### src/rtl/uart_rx_ctrl.sv
// ---------------------------------------------------------------------------
// uart_rx_ctrl
// Receive-side UART controller. Runs on a clock at OVERSAMPLE x baud,
// qualifies the start bit at its midpoint, samples each data bit once per
// bit period (LSB first), checks a single stop bit and hands the byte to the
// consumer over a valid/ready handshake.
//
// Parameters
//   OVERSAMPLE : clocks per bit (even, >= 4)
//   DATA_BITS  : data bits per frame (no parity, one stop bit)
//
// Ports
//   clk       : sampling clock (OVERSAMPLE x baud)
//   rst       : synchronous, active-high reset
//   rx        : asynchronous serial input, idles high
//   rd_ready  : consumer accepts rx_data this cycle
//   rx_data   : received byte, stable while rx_valid = 1
//   rx_valid  : byte available, held until accepted
//   frame_err : one-cycle pulse when the stop bit is sampled low
//   overrun   : one-cycle pulse when a good frame is dropped because the
//               previous byte is still pending and not being accepted
//   busy      : high whenever the receiver is not idle
// ---------------------------------------------------------------------------
module uart_rx_ctrl #(
  parameter int OVERSAMPLE = 8,
  parameter int DATA_BITS  = 8
) (
  input  logic                 clk,
  input  logic                 rst,
  input  logic                 rx,
  input  logic                 rd_ready,
  output logic [DATA_BITS-1:0] rx_data,
  output logic                 rx_valid,
  output logic                 frame_err,
  output logic                 overrun,
  output logic                 busy
);

  localparam int CNT_W = $clog2(OVERSAMPLE);
  localparam int IDX_W = $clog2(DATA_BITS + 1);

  localparam logic [CNT_W-1:0] CNT_HALF = CNT_W'(OVERSAMPLE / 2 - 1);
  localparam logic [CNT_W-1:0] CNT_LAST = CNT_W'(OVERSAMPLE - 1);
  localparam logic [IDX_W-1:0] IDX_LAST = IDX_W'(DATA_BITS - 1);

  typedef enum logic [2:0] {
    S_IDLE,
    S_START,
    S_DATA,
    S_STOP,
    S_BREAK
  } state_t;

  // Registered state
  logic                 sync1_q, sync2_q;
  state_t               state_q;
  logic [CNT_W-1:0]     cnt_q;
  logic [IDX_W-1:0]     idx_q;
  logic [DATA_BITS-1:0] shift_q;
  logic [DATA_BITS-1:0] rx_data_q;
  logic                 rx_valid_q;
  logic                 frame_err_q;
  logic                 overrun_q;
  logic                 busy_q;

  // Next-state values
  logic                 sync1_d, sync2_d;
  state_t               state_d;
  logic [CNT_W-1:0]     cnt_d;
  logic [IDX_W-1:0]     idx_d;
  logic [DATA_BITS-1:0] shift_d;
  logic [DATA_BITS-1:0] rx_data_d;
  logic                 rx_valid_d;
  logic                 frame_err_d;
  logic                 overrun_d;
  logic                 busy_d;

  logic                 rx_s;
  logic                 cnt_last;
  logic                 good_stop;

  assign rx_s     = sync2_q;
  assign cnt_last = (cnt_q == CNT_LAST);

  always_comb begin
    // NOTE: every signal assigned here gets a default first so no path
    // leaves it unassigned, which would otherwise infer a latch.
    sync1_d     = rx;
    sync2_d     = sync1_q;
    state_d     = state_q;
    cnt_d       = cnt_q;
    idx_d       = idx_q;
    shift_d     = shift_q;
    rx_data_d   = rx_data_q;
    rx_valid_d  = rx_valid_q;
    frame_err_d = 1'b0;
    overrun_d   = 1'b0;
    good_stop   = 1'b0;

    unique case (state_q)
      S_IDLE: begin
        if (!rx_s) begin
          state_d = S_START;
          cnt_d   = '0;
        end
      end

      S_START: begin
        cnt_d = cnt_q + CNT_W'(1);
        // Re-check the line at the middle of the start bit; a glitch that
        // has already returned high is treated as a false start.
        if (cnt_q == CNT_HALF) begin
          cnt_d = '0;
          if (!rx_s) begin
            state_d = S_DATA;
            idx_d   = '0;
          end else begin
            state_d = S_IDLE;
          end
        end
      end

      S_DATA: begin
        cnt_d = cnt_last ? '0 : cnt_q + CNT_W'(1);
        if (cnt_last) begin
          // LSB-first: each new bit enters at the MSB and moves down.
          shift_d                = shift_q >> 1;
          shift_d[DATA_BITS-1]   = rx_s;
          idx_d                  = idx_q + IDX_W'(1);
          if (idx_q == IDX_LAST) begin
            state_d = S_STOP;
          end
        end
      end

      S_STOP: begin
        cnt_d = cnt_last ? '0 : cnt_q + CNT_W'(1);
        if (cnt_last) begin
          if (rx_s) begin
            good_stop = 1'b1;
            state_d   = S_IDLE;
          end else begin
            frame_err_d = 1'b1;
            state_d     = S_BREAK;
          end
        end
      end

      S_BREAK: begin
        // Hold off until the line returns high so a stuck-low line does not
        // generate a stream of bogus frames.
        if (rx_s) begin
          state_d = S_IDLE;
        end
      end

      default: begin
        state_d = S_IDLE;
      end
    endcase

    // Consumer handshake; a load in the same cycle overrides the clear.
    if (rx_valid_q && rd_ready) begin
      rx_valid_d = 1'b0;
    end

    if (good_stop) begin
      if (!rx_valid_q || rd_ready) begin
        rx_data_d  = shift_q;
        rx_valid_d = 1'b1;
      end else begin
        overrun_d = 1'b1;
      end
    end

    busy_d = (state_d != S_IDLE);
  end

  // NOTE: state is updated with non-blocking assignments only, so every flop
  // samples the values computed before this edge regardless of statement order.
  always_ff @(posedge clk) begin
    if (rst) begin
      sync1_q     <= 1'b1;
      sync2_q     <= 1'b1;
      state_q     <= S_IDLE;
      cnt_q       <= '0;
      idx_q       <= '0;
      shift_q     <= '0;
      rx_data_q   <= '0;
      rx_valid_q  <= 1'b0;
      frame_err_q <= 1'b0;
      overrun_q   <= 1'b0;
      busy_q      <= 1'b0;
    end else begin
      sync1_q     <= sync1_d;
      sync2_q     <= sync2_d;
      state_q     <= state_d;
      cnt_q       <= cnt_d;
      idx_q       <= idx_d;
      shift_q     <= shift_d;
      rx_data_q   <= rx_data_d;
      rx_valid_q  <= rx_valid_d;
      frame_err_q <= frame_err_d;
      overrun_q   <= overrun_d;
      busy_q      <= busy_d;
    end
  end

  assign rx_data   = rx_data_q;
  assign rx_valid  = rx_valid_q;
  assign frame_err = frame_err_q;
  assign overrun   = overrun_q;
  assign busy      = busy_q;

endmodule

### config.mk
export PLATFORM = ihp-sg13g2
export DESIGN_NAME = uart_rx_ctrl
export DESIGN_NICKNAME = d
export VERILOG_FILES = /design/src/rtl/uart_rx_ctrl.sv
export SDC_FILE = /design/constraint.sdc
export NUM_CORES = 1
export LEC_CHECK = 0
export ABC_CLOCK_PERIOD_IN_PS = 1900
export BUFFER_PORTS_ARGS = -buffer_cell sg13g2_buf_2
export CAP_MARGIN = 20
export CORE_MARGIN = 25
export CORE_UTILIZATION = 42
export DETAILED_ROUTE_END_ITERATION = 6
export GPL_ROUTABILITY_DRIVEN = 0
export MAX_ROUTING_LAYER = Metal4
export PLACE_DENSITY = 0.72
export SETUP_SLACK_MARGIN = 0.4
export SLEW_MARGIN = 20
export SYNTH_ARGS = -nofsm -noshare
export SYNTH_HDL_FRONTEND = slang
export SYNTH_SLANG_ARGS = --single-unit
### constraint.sdc
create_clock -name clk -period 1.9 [get_ports clk]
set_input_delay 0.19 -clock clk [delete_from_list [all_inputs] [get_ports clk]]
set_output_delay 0.19 -clock clk [all_outputs]
set_load 0.005 [all_outputs]
### ihp-sg13g2_excerpts/config.mk
# Excerpt of ihp-sg13g2/config.mk
# The design's config.mk overrides what is set with ?=.
export DONT_USE_CELLS += \
sg13g2_lgcp_1 \
sg13g2_sighold \
sg13g2_slgcp_1 \
sg13g2_dfrbp_2
export IO_PLACER_V ?= Metal2
export IO_PLACER_H ?= Metal3
export MIN_ROUTING_LAYER    ?= Metal2
export MAX_ROUTING_LAYER    ?= Metal5
### ihp-sg13g2_excerpts/tech.lef
# Excerpt of ihp-sg13g2/lef/sg13g2_tech.lef
LAYER Metal2
  TYPE ROUTING ;
  DIRECTION VERTICAL ;
  PITCH 0.48 ;
  WIDTH 0.20 ;
END Metal2
LAYER Metal3
  TYPE ROUTING ;
  DIRECTION HORIZONTAL ;
  PITCH 0.42 ;
  WIDTH 0.20 ;
END Metal3
LAYER Metal4
  TYPE ROUTING ;
  DIRECTION VERTICAL ;
  PITCH 0.48 ;
  WIDTH 0.20 ;
END Metal4
LAYER Metal5
  TYPE ROUTING ;
  DIRECTION HORIZONTAL ;
  PITCH 0.42 ;
  WIDTH 0.20 ;
END Metal5
# Excerpt of ihp-sg13g2/lef/sg13g2_stdcell.lef
SITE CoreSite
  CLASS CORE ;
  SIZE 0.48 BY 3.78 ;
END CoreSite
### ihp-sg13g2_excerpts/setRC.tcl
# Excerpt of ihp-sg13g2/setRC.tcl
# Resistance in kohm and capacitance in pF, per um of wire. Final timing uses extracted values instead.
set_layer_rc -layer Metal2 -resistance 2.53519E-03 -capacitance 1.69121E-04
set_layer_rc -layer Metal3 -resistance 1.54329E-03 -capacitance 1.82832E-04
set_layer_rc -layer Metal4 -resistance 6.31424E-04 -capacitance 1.66454E-04
set_layer_rc -layer Metal5 -resistance 6.84051E-04 -capacitance 8.57431E-05
set_wire_rc -signal -resistance 2.07259E-03 -capacitance 1.73072E-04
set_wire_rc -clock -resistance 2.48603E-03 -capacitance 1.44812E-04
### ihp-sg13g2_excerpts/cells.lib
/* Excerpt of the cell library that the flow read, with its values unchanged. Cells: for some kinds
   of gate, the type with the most instances after synthesis. It also covers part of the worst setup
   path after layout. Delay tables are given for some arcs of that path, cut to the rows and columns
   near its slews and loads. Everything else is left out. */
/* ihp-sg13g2/lib/sg13g2_stdcell_typ_1p20V_25C.lib */
library (sg13g2_stdcell_typ_1p20V_25C) {
  delay_model : table_lookup;
  capacitive_load_unit (1,pf);
  leakage_power_unit : "1pW";
  time_unit : "1ns";
  voltage_unit : "1V";
  input_threshold_pct_fall : 50;
  input_threshold_pct_rise : 50;
  nom_temperature : 25;
  nom_voltage : 1.2;
  output_threshold_pct_fall : 50;
  output_threshold_pct_rise : 50;
  slew_lower_threshold_pct_fall : 20;
  slew_lower_threshold_pct_rise : 20;
  slew_upper_threshold_pct_fall : 80;
  slew_upper_threshold_pct_rise : 80;
  operating_conditions (sg13g2_stdcell_typ_1p20V_25C) {
    process : 1;
    temperature : 25;
    voltage : 1.2;
  }
  lu_table_template (TIMING_DELAY_7x7ds1) {
    variable_1 : input_net_transition;
    variable_2 : total_output_net_capacitance;
  }
  cell (sg13g2_a21oi_1) {
    area : 9.072;
    cell_leakage_power : 114.477;
    pin (Y) {
      direction : "output";
      function : "!((A1*A2)+B1)";
      timing () {
        related_pin : "A1";
        timing_sense : negative_unate;
        timing_type : combinational;
        cell_rise (TIMING_DELAY_7x7ds1) {
          index_1 ("0.0186, 0.0966");
          index_2 ("0.001, 0.0234, 0.039");
          values ( \
            "0.0469102, 0.178703, 0.268736", \
            "0.0726478, 0.211162, 0.301619" \
          );
        }
      }
    }
    pin (A1) {
      direction : "input";
      capacitance : 0.00301392;
    }
    pin (A2) {
      direction : "input";
      capacitance : 0.00304949;
    }
    pin (B1) {
      direction : "input";
      capacitance : 0.00287829;
    }
  }
  cell (sg13g2_buf_1) {
    area : 7.2576;
    pin (X) {
      direction : "output";
      function : "A";
      timing () {
        related_pin : "A";
        timing_sense : positive_unate;
        timing_type : combinational;
        cell_rise (TIMING_DELAY_7x7ds1) {
          index_1 ("0.0186, 0.0966, 0.174, 0.3294");
          index_2 ("0.001, 0.0234, 0.039");
          values ( \
            "0.0497009, 0.115315, 0.158891", \
            "0.0829743, 0.149228, 0.192875", \
            "0.103788, 0.170779, 0.214343", \
            "0.132908, 0.202704, 0.246186" \
          );
        }
      }
    }
    pin (A) {
      direction : "input";
      capacitance : 0.00226339;
    }
  }
  cell (sg13g2_dfrbpq_1) {
    area : 48.9888;
    cell_leakage_power : 510.516;
    pin (Q) {
      direction : "output";
      function : "IQ";
    }
    pin (CLK) {
      direction : "input";
      capacitance : 0.00276968;
    }
    pin (D) {
      direction : "input";
      capacitance : 0.00141962;
    }
    pin (RESET_B) {
      direction : "input";
      capacitance : 0.00508666;
    }
    ff (IQ,IQN) {
      clear : "RESET_B'";
      clocked_on : "CLK";
      next_state : "D";
    }
  }
  cell (sg13g2_inv_1) {
    area : 5.4432;
    cell_leakage_power : 63.0032;
    pin (Y) {
      direction : "output";
      function : "!(A)";
    }
    pin (A) {
      direction : "input";
      capacitance : 0.00286745;
    }
  }
  cell (sg13g2_nand2_1) {
    area : 7.2576;
    cell_leakage_power : 81.2456;
    pin (Y) {
      direction : "output";
      function : "!(A*B)";
    }
    pin (A) {
      direction : "input";
      capacitance : 0.00288593;
    }
    pin (B) {
      direction : "input";
      capacitance : 0.00297812;
    }
  }
  cell (sg13g2_nand3b_1) {
    area : 12.7008;
    pin (Y) {
      direction : "output";
      function : "!(!A_N*B*C)";
      timing () {
        related_pin : "B";
        timing_sense : negative_unate;
        timing_type : combinational;
        cell_fall (TIMING_DELAY_7x7ds1) {
          index_1 ("0.0966, 0.174");
          index_2 ("0.001, 0.0234, 0.039");
          values ( \
            "0.0810279, 0.225939, 0.319727", \
            "0.0980159, 0.25704, 0.352557" \
          );
        }
      }
    }
    pin (A_N) {
      direction : "input";
      capacitance : 0.00222256;
    }
    pin (B) {
      direction : "input";
      capacitance : 0.00297309;
    }
    pin (C) {
      direction : "input";
      capacitance : 0.00298984;
    }
  }
  cell (sg13g2_nor2_1) {
    area : 7.2576;
    cell_leakage_power : 82.9235;
    pin (Y) {
      direction : "output";
      function : "!(A+B)";
    }
    pin (A) {
      direction : "input";
      capacitance : 0.00304068;
    }
    pin (B) {
      direction : "input";
      capacitance : 0.00291906;
    }
  }
  cell (sg13g2_nor4_2) {
    area : 21.7728;
    pin (Y) {
      direction : "output";
      function : "!(A+B+C+D)";
      timing () {
        related_pin : "B";
        timing_sense : negative_unate;
        timing_type : combinational;
        cell_rise (TIMING_DELAY_7x7ds1) {
          index_1 ("0.0966, 0.174, 0.3294");
          index_2 ("0.001, 0.0468, 0.078");
          values ( \
            "0.131772, 0.407908, 0.592791", \
            "0.148284, 0.429142, 0.614416", \
            "0.171035, 0.469407, 0.655678" \
          );
        }
      }
    }
    pin (A) {
      direction : "input";
      capacitance : 0.00575888;
    }
    pin (B) {
      direction : "input";
      capacitance : 0.00571716;
    }
    pin (C) {
      direction : "input";
      capacitance : 0.00567206;
    }
    pin (D) {
      direction : "input";
      capacitance : 0.00553397;
    }
  }
}
The excerpt's cells in the synthesized netlist
instances and area
  cell                           number  area (um^2)
  dfrbpq_1                       32      1567.6
  nand2_1                        25      181.4
  a21oi_1                        23      208.7
  nor2_1                         12      87.1
  inv_1                          11      59.9
  buf_1                          3       21.8
  nand3b_1                       2       25.4
  nor4_2                         1       21.8
  types not in the excerpt (22)  59      634.9
  total                          168     2808.6

Worst setup path after layout, arc by arc
Extracted parasitics: loads include the wires, and delays are computed at the effective capacitance, not at the whole load.

launch
  path kind = reg-to-reg
  launch clock arrival = 0.2137 ns

arc by arc
  cell      timing arc  transitions   wire delay to the input (ns)  slew at the input (ns)  fanout  load capacitance (pF)  cell delay (ns)  arrival at the output (ns)
  dfrbpq_1  CLK -> Q    rise -> rise  0.0000                        0.0342                  6       0.0249                 0.2333           0.4470
  nand3b_1  B -> Y      rise -> fall  0.0002                        0.1070                  3       0.0162                 0.1832           0.6304
  nor4_2    B -> Y      fall -> rise  0.0002                        0.1601                  4       0.0206                 0.2650           0.8956
  buf_1     A -> X      rise -> rise  0.0002                        0.2284                  6       0.0228                 0.1800           1.0759
  buf_1     A -> X      rise -> rise  0.0001                        0.1013                  8       0.0313                 0.1724           1.2484
  nand2_1   B -> Y      rise -> fall  0.0006                        0.1336                  1       0.0059                 0.0913           1.3403
  a21oi_1   A1 -> Y     fall -> rise  0.0001                        0.0562                  1       0.0039                 0.0766           1.4169

end of the path
  data arrival time = 1.4170 ns
  required time = 1.9885 ns
  setup slack = 0.5715 ns

==> results.md <==
- Final-report setup violation count: 0
- Final WL: 4170 um
- Status: completed
- Syn Std Cell Area: 0.00281 mm2
- Post-CTS Hold Buffers: 0
- CTS tree: done
- Full die area: about 0.017 mm2
- Post-route minimum period: 1.33 ns
- Die H: between 100 and 150 um
- Worst Clk Skew: 0.00428 ns
- Pwr dens: 386 mW/mm2
- Clock Path Buffers: 2
- P_leak: 209 nW
- Fin util: between 50 and 60%
- Hold Path Class: in2reg
- Average wire per standard cell: 18.3 um
- Fraction of layout cells with a size suffix above 1: 12.3%
- Rows: 21
- I/O Pins: 16
- Mapped Cells: ~170
- Crit. End Element: flip-flop
- WL Metal4: 39 um
- GRT overflow: 0
- First-pass DRT Iterations: 4
- Critical Path AT: 1.42 ns
- Cts bufs inserted: 9
- Vias post-DR: 1173
- Net count, final: 234
- Clk sink count: 32
- Synth area leader: dfrbpq_1
- Setup TNS: 0 ns
- DR iter-0 viols: 23
- CP required: 1.99 ns
- Initial antenna violation count: 0
- Yosys top cell area share: 55.8%
- Global-route wire length before repair: 6600 um
- RSZ-0062 raised after global routing: no
- Initial Utilization: 43.6%
- Ys Warns: 1
- CTS H-tree depth: 3
- Worst VDD drop: 3.34 mV
- Number of library cell types mapped by synthesis: 30
- Post-CTS Repair Setup Buffers: 0
- Crit-path max FO: 8
- Worst slew pin tran: 0.228 ns
- Vias in the first global route: 1189
- Final-report max-slew violation count: 0
- ANT cells: 0
- Clk Tree Root Cell: buf_4
- Clock Latency Late Sink: 0.22 ns
- FILL cells: between 300 and 400
- Via-per-instance ratio: 5.14
- Layout area overhead: 16.6%
- Max-Cap Viols: 0
- Crit share post-route: 69.9%
- Mapped Avg Cell Area: approximately 17 um2
- Length of routed Metal3 wiring: around 1900 um
- Core footprint: 0.00644 mm2
- WS Path Type: reg2reg
- CP startpoint kind: flip-flop
- # DRC: 0
- Fmax: around 750 MHz
- Seq cells post-synth: 32
- Post-cts sizing count: 0
- Clock slew at reported path FFs: approximately 0.040 ns
- Pin count of the biggest net entering global routing: 9
- Tot GR Track Use: 4.75%
- Max-fanout violation count: 0
- Top cells by area, synth: dfrbpq_1, a21oi_1, nand2_1
- Die Width: around 130 um
- Sequential share of the synthesized area: 55.8%
- Max-Slew Margin vs Limit: 90.9%
- Well Taps: 0
- Fin. Hold Viols: 0
- Port Buffers: 15
- HPWL Detailed: 3150 um
- Antenna Nets Post-Route: 0
- Max Used Layer: Metal4
- Metal2 WL: ~2300 um
## through the flow
stage | setup slack [ns] | hold slack, ns | area [um2] | power, mW | std cells
floorplan | 0.842 | 0.266 | 3030 | 0.947 | 199
finish | 0.571 | 0.128 | 3270 | 1.26 | 228
global route | 0.446 | 0.119 | 3270 | 1.31 | 228
detailed placement | 0.506 | 0.269 | 3130 | 0.955 | 217
global placement | 0.643 | 0.269 | 3130 | 0.955 | 217
CTS | 0.497 | 0.122 | 3260 | 1.27 | 226
## worst paths after layout
path / from / endpoint / slack (ns) / cells after the start
max: cnt_q[0] / rx_data[2] / 0.57 / 6
min: rst / cnt_q[2] / 0.13 / 2
max reg2reg: cnt_q[0] / rx_data[2] / 0.57 / 6
min reg2reg: sync1_q / rx_s / 0.28 / 1
## power breakdown
group	internal, mW	switching (mW)
registers	0.913	0.00286
logic	0.0104	0.0199
clock network	0.173	0.144
total	1.10	0.167
## cell type report
cell class                 instances  area (um2)  share of cell area [%]
clock buffer                       9         131                    3.99
inverter                          11        59.9                    1.83
multi-input combinational        115        1050                    32.0
sequential                        32        1570                    47.9
tie                               32         232                    7.09
timing repair buffer              29         238                    7.26
## state kept, by name, indices dropped and copies added (netlist names)
register   cells
rx_s           1
rx_valid       1
shift_q        8
frame_err      1
state_q        3
overrun        1
busy           1
sync1_q        1
idx_q          4
rx_data        8
cnt_q          3
## critical path, stage by stage (launching register included)
cell and delay [ns]:
dfrbpq_1 0.23, nand3b_1 0.18, nor4_2 0.27, buf_1 0.18, buf_1 0.17, nand2_1 0.09
a21oi_1 0.08
## cell usage in the layout (no fill, tap or decap)
master    count
tiehi        32
buf_2        15
a21o_1        1
nor4_1        3
mux2_1        1
nand2_1      25
and4_1        1
a22oi_1       3
xnor2_1       1
inv_1        11
nor2b_1       4
a21oi_1      23
nand2_2       1
buf_4         9
nor3_1        4
and3_1        1
or2_2         2
nor4_2        1
nand3_1       3
dfrbpq_1     32
and2_1        6
nand2b_1      9
o21ai_1       7
buf_1        14
nand3b_1      2
or2_1         3
nand4_1       1
a221oi_1      1
nor2_1       12
## cells in the mapped netlist, drive strengths merged
| cell type | n |
|---|---|
| dfrbpq | 32 |
| nand2 | 26 |
| a21oi | 23 |
| nor2 | 12 |
| inv | 11 |
| nand2b | 9 |
| buf | 8 |
| o21ai | 7 |
| and2 | 6 |
| or2 | 5 |
| nor2b | 4 |
| nor3 | 4 |
| nor4 | 4 |
| a22oi | 3 |
| nand3 | 3 |
| nand3b | 2 |
| a21o | 1 |
| a221oi | 1 |
| and3 | 1 |
| and4 | 1 |
| dlygate4sd1 | 1 |
| mux2 | 1 |
| nand4 | 1 |
| tiehi | 1 |
| xnor2 | 1 |
## layer usage
layer / track usage (%) / vias up
Metal5: - / -
Metal4: 0 / 0
Metal3: 5.70 / 13
Metal2: 8.26 / 488
Metal1: - / 672
## cell families after synthesis
kind of cell,count (synthesis),synth area share (%)
and+or+nand+nor,78,24.3
AOI/OAI and AO/OA,35,11.8
DFF,32,55.8
buffers and inverters,20,6.65
xor gates and xnor gates,1,0.517
muxes,1,0.646
other,1,0.258
Note: power is estimated with default switching activity, not from simulation.
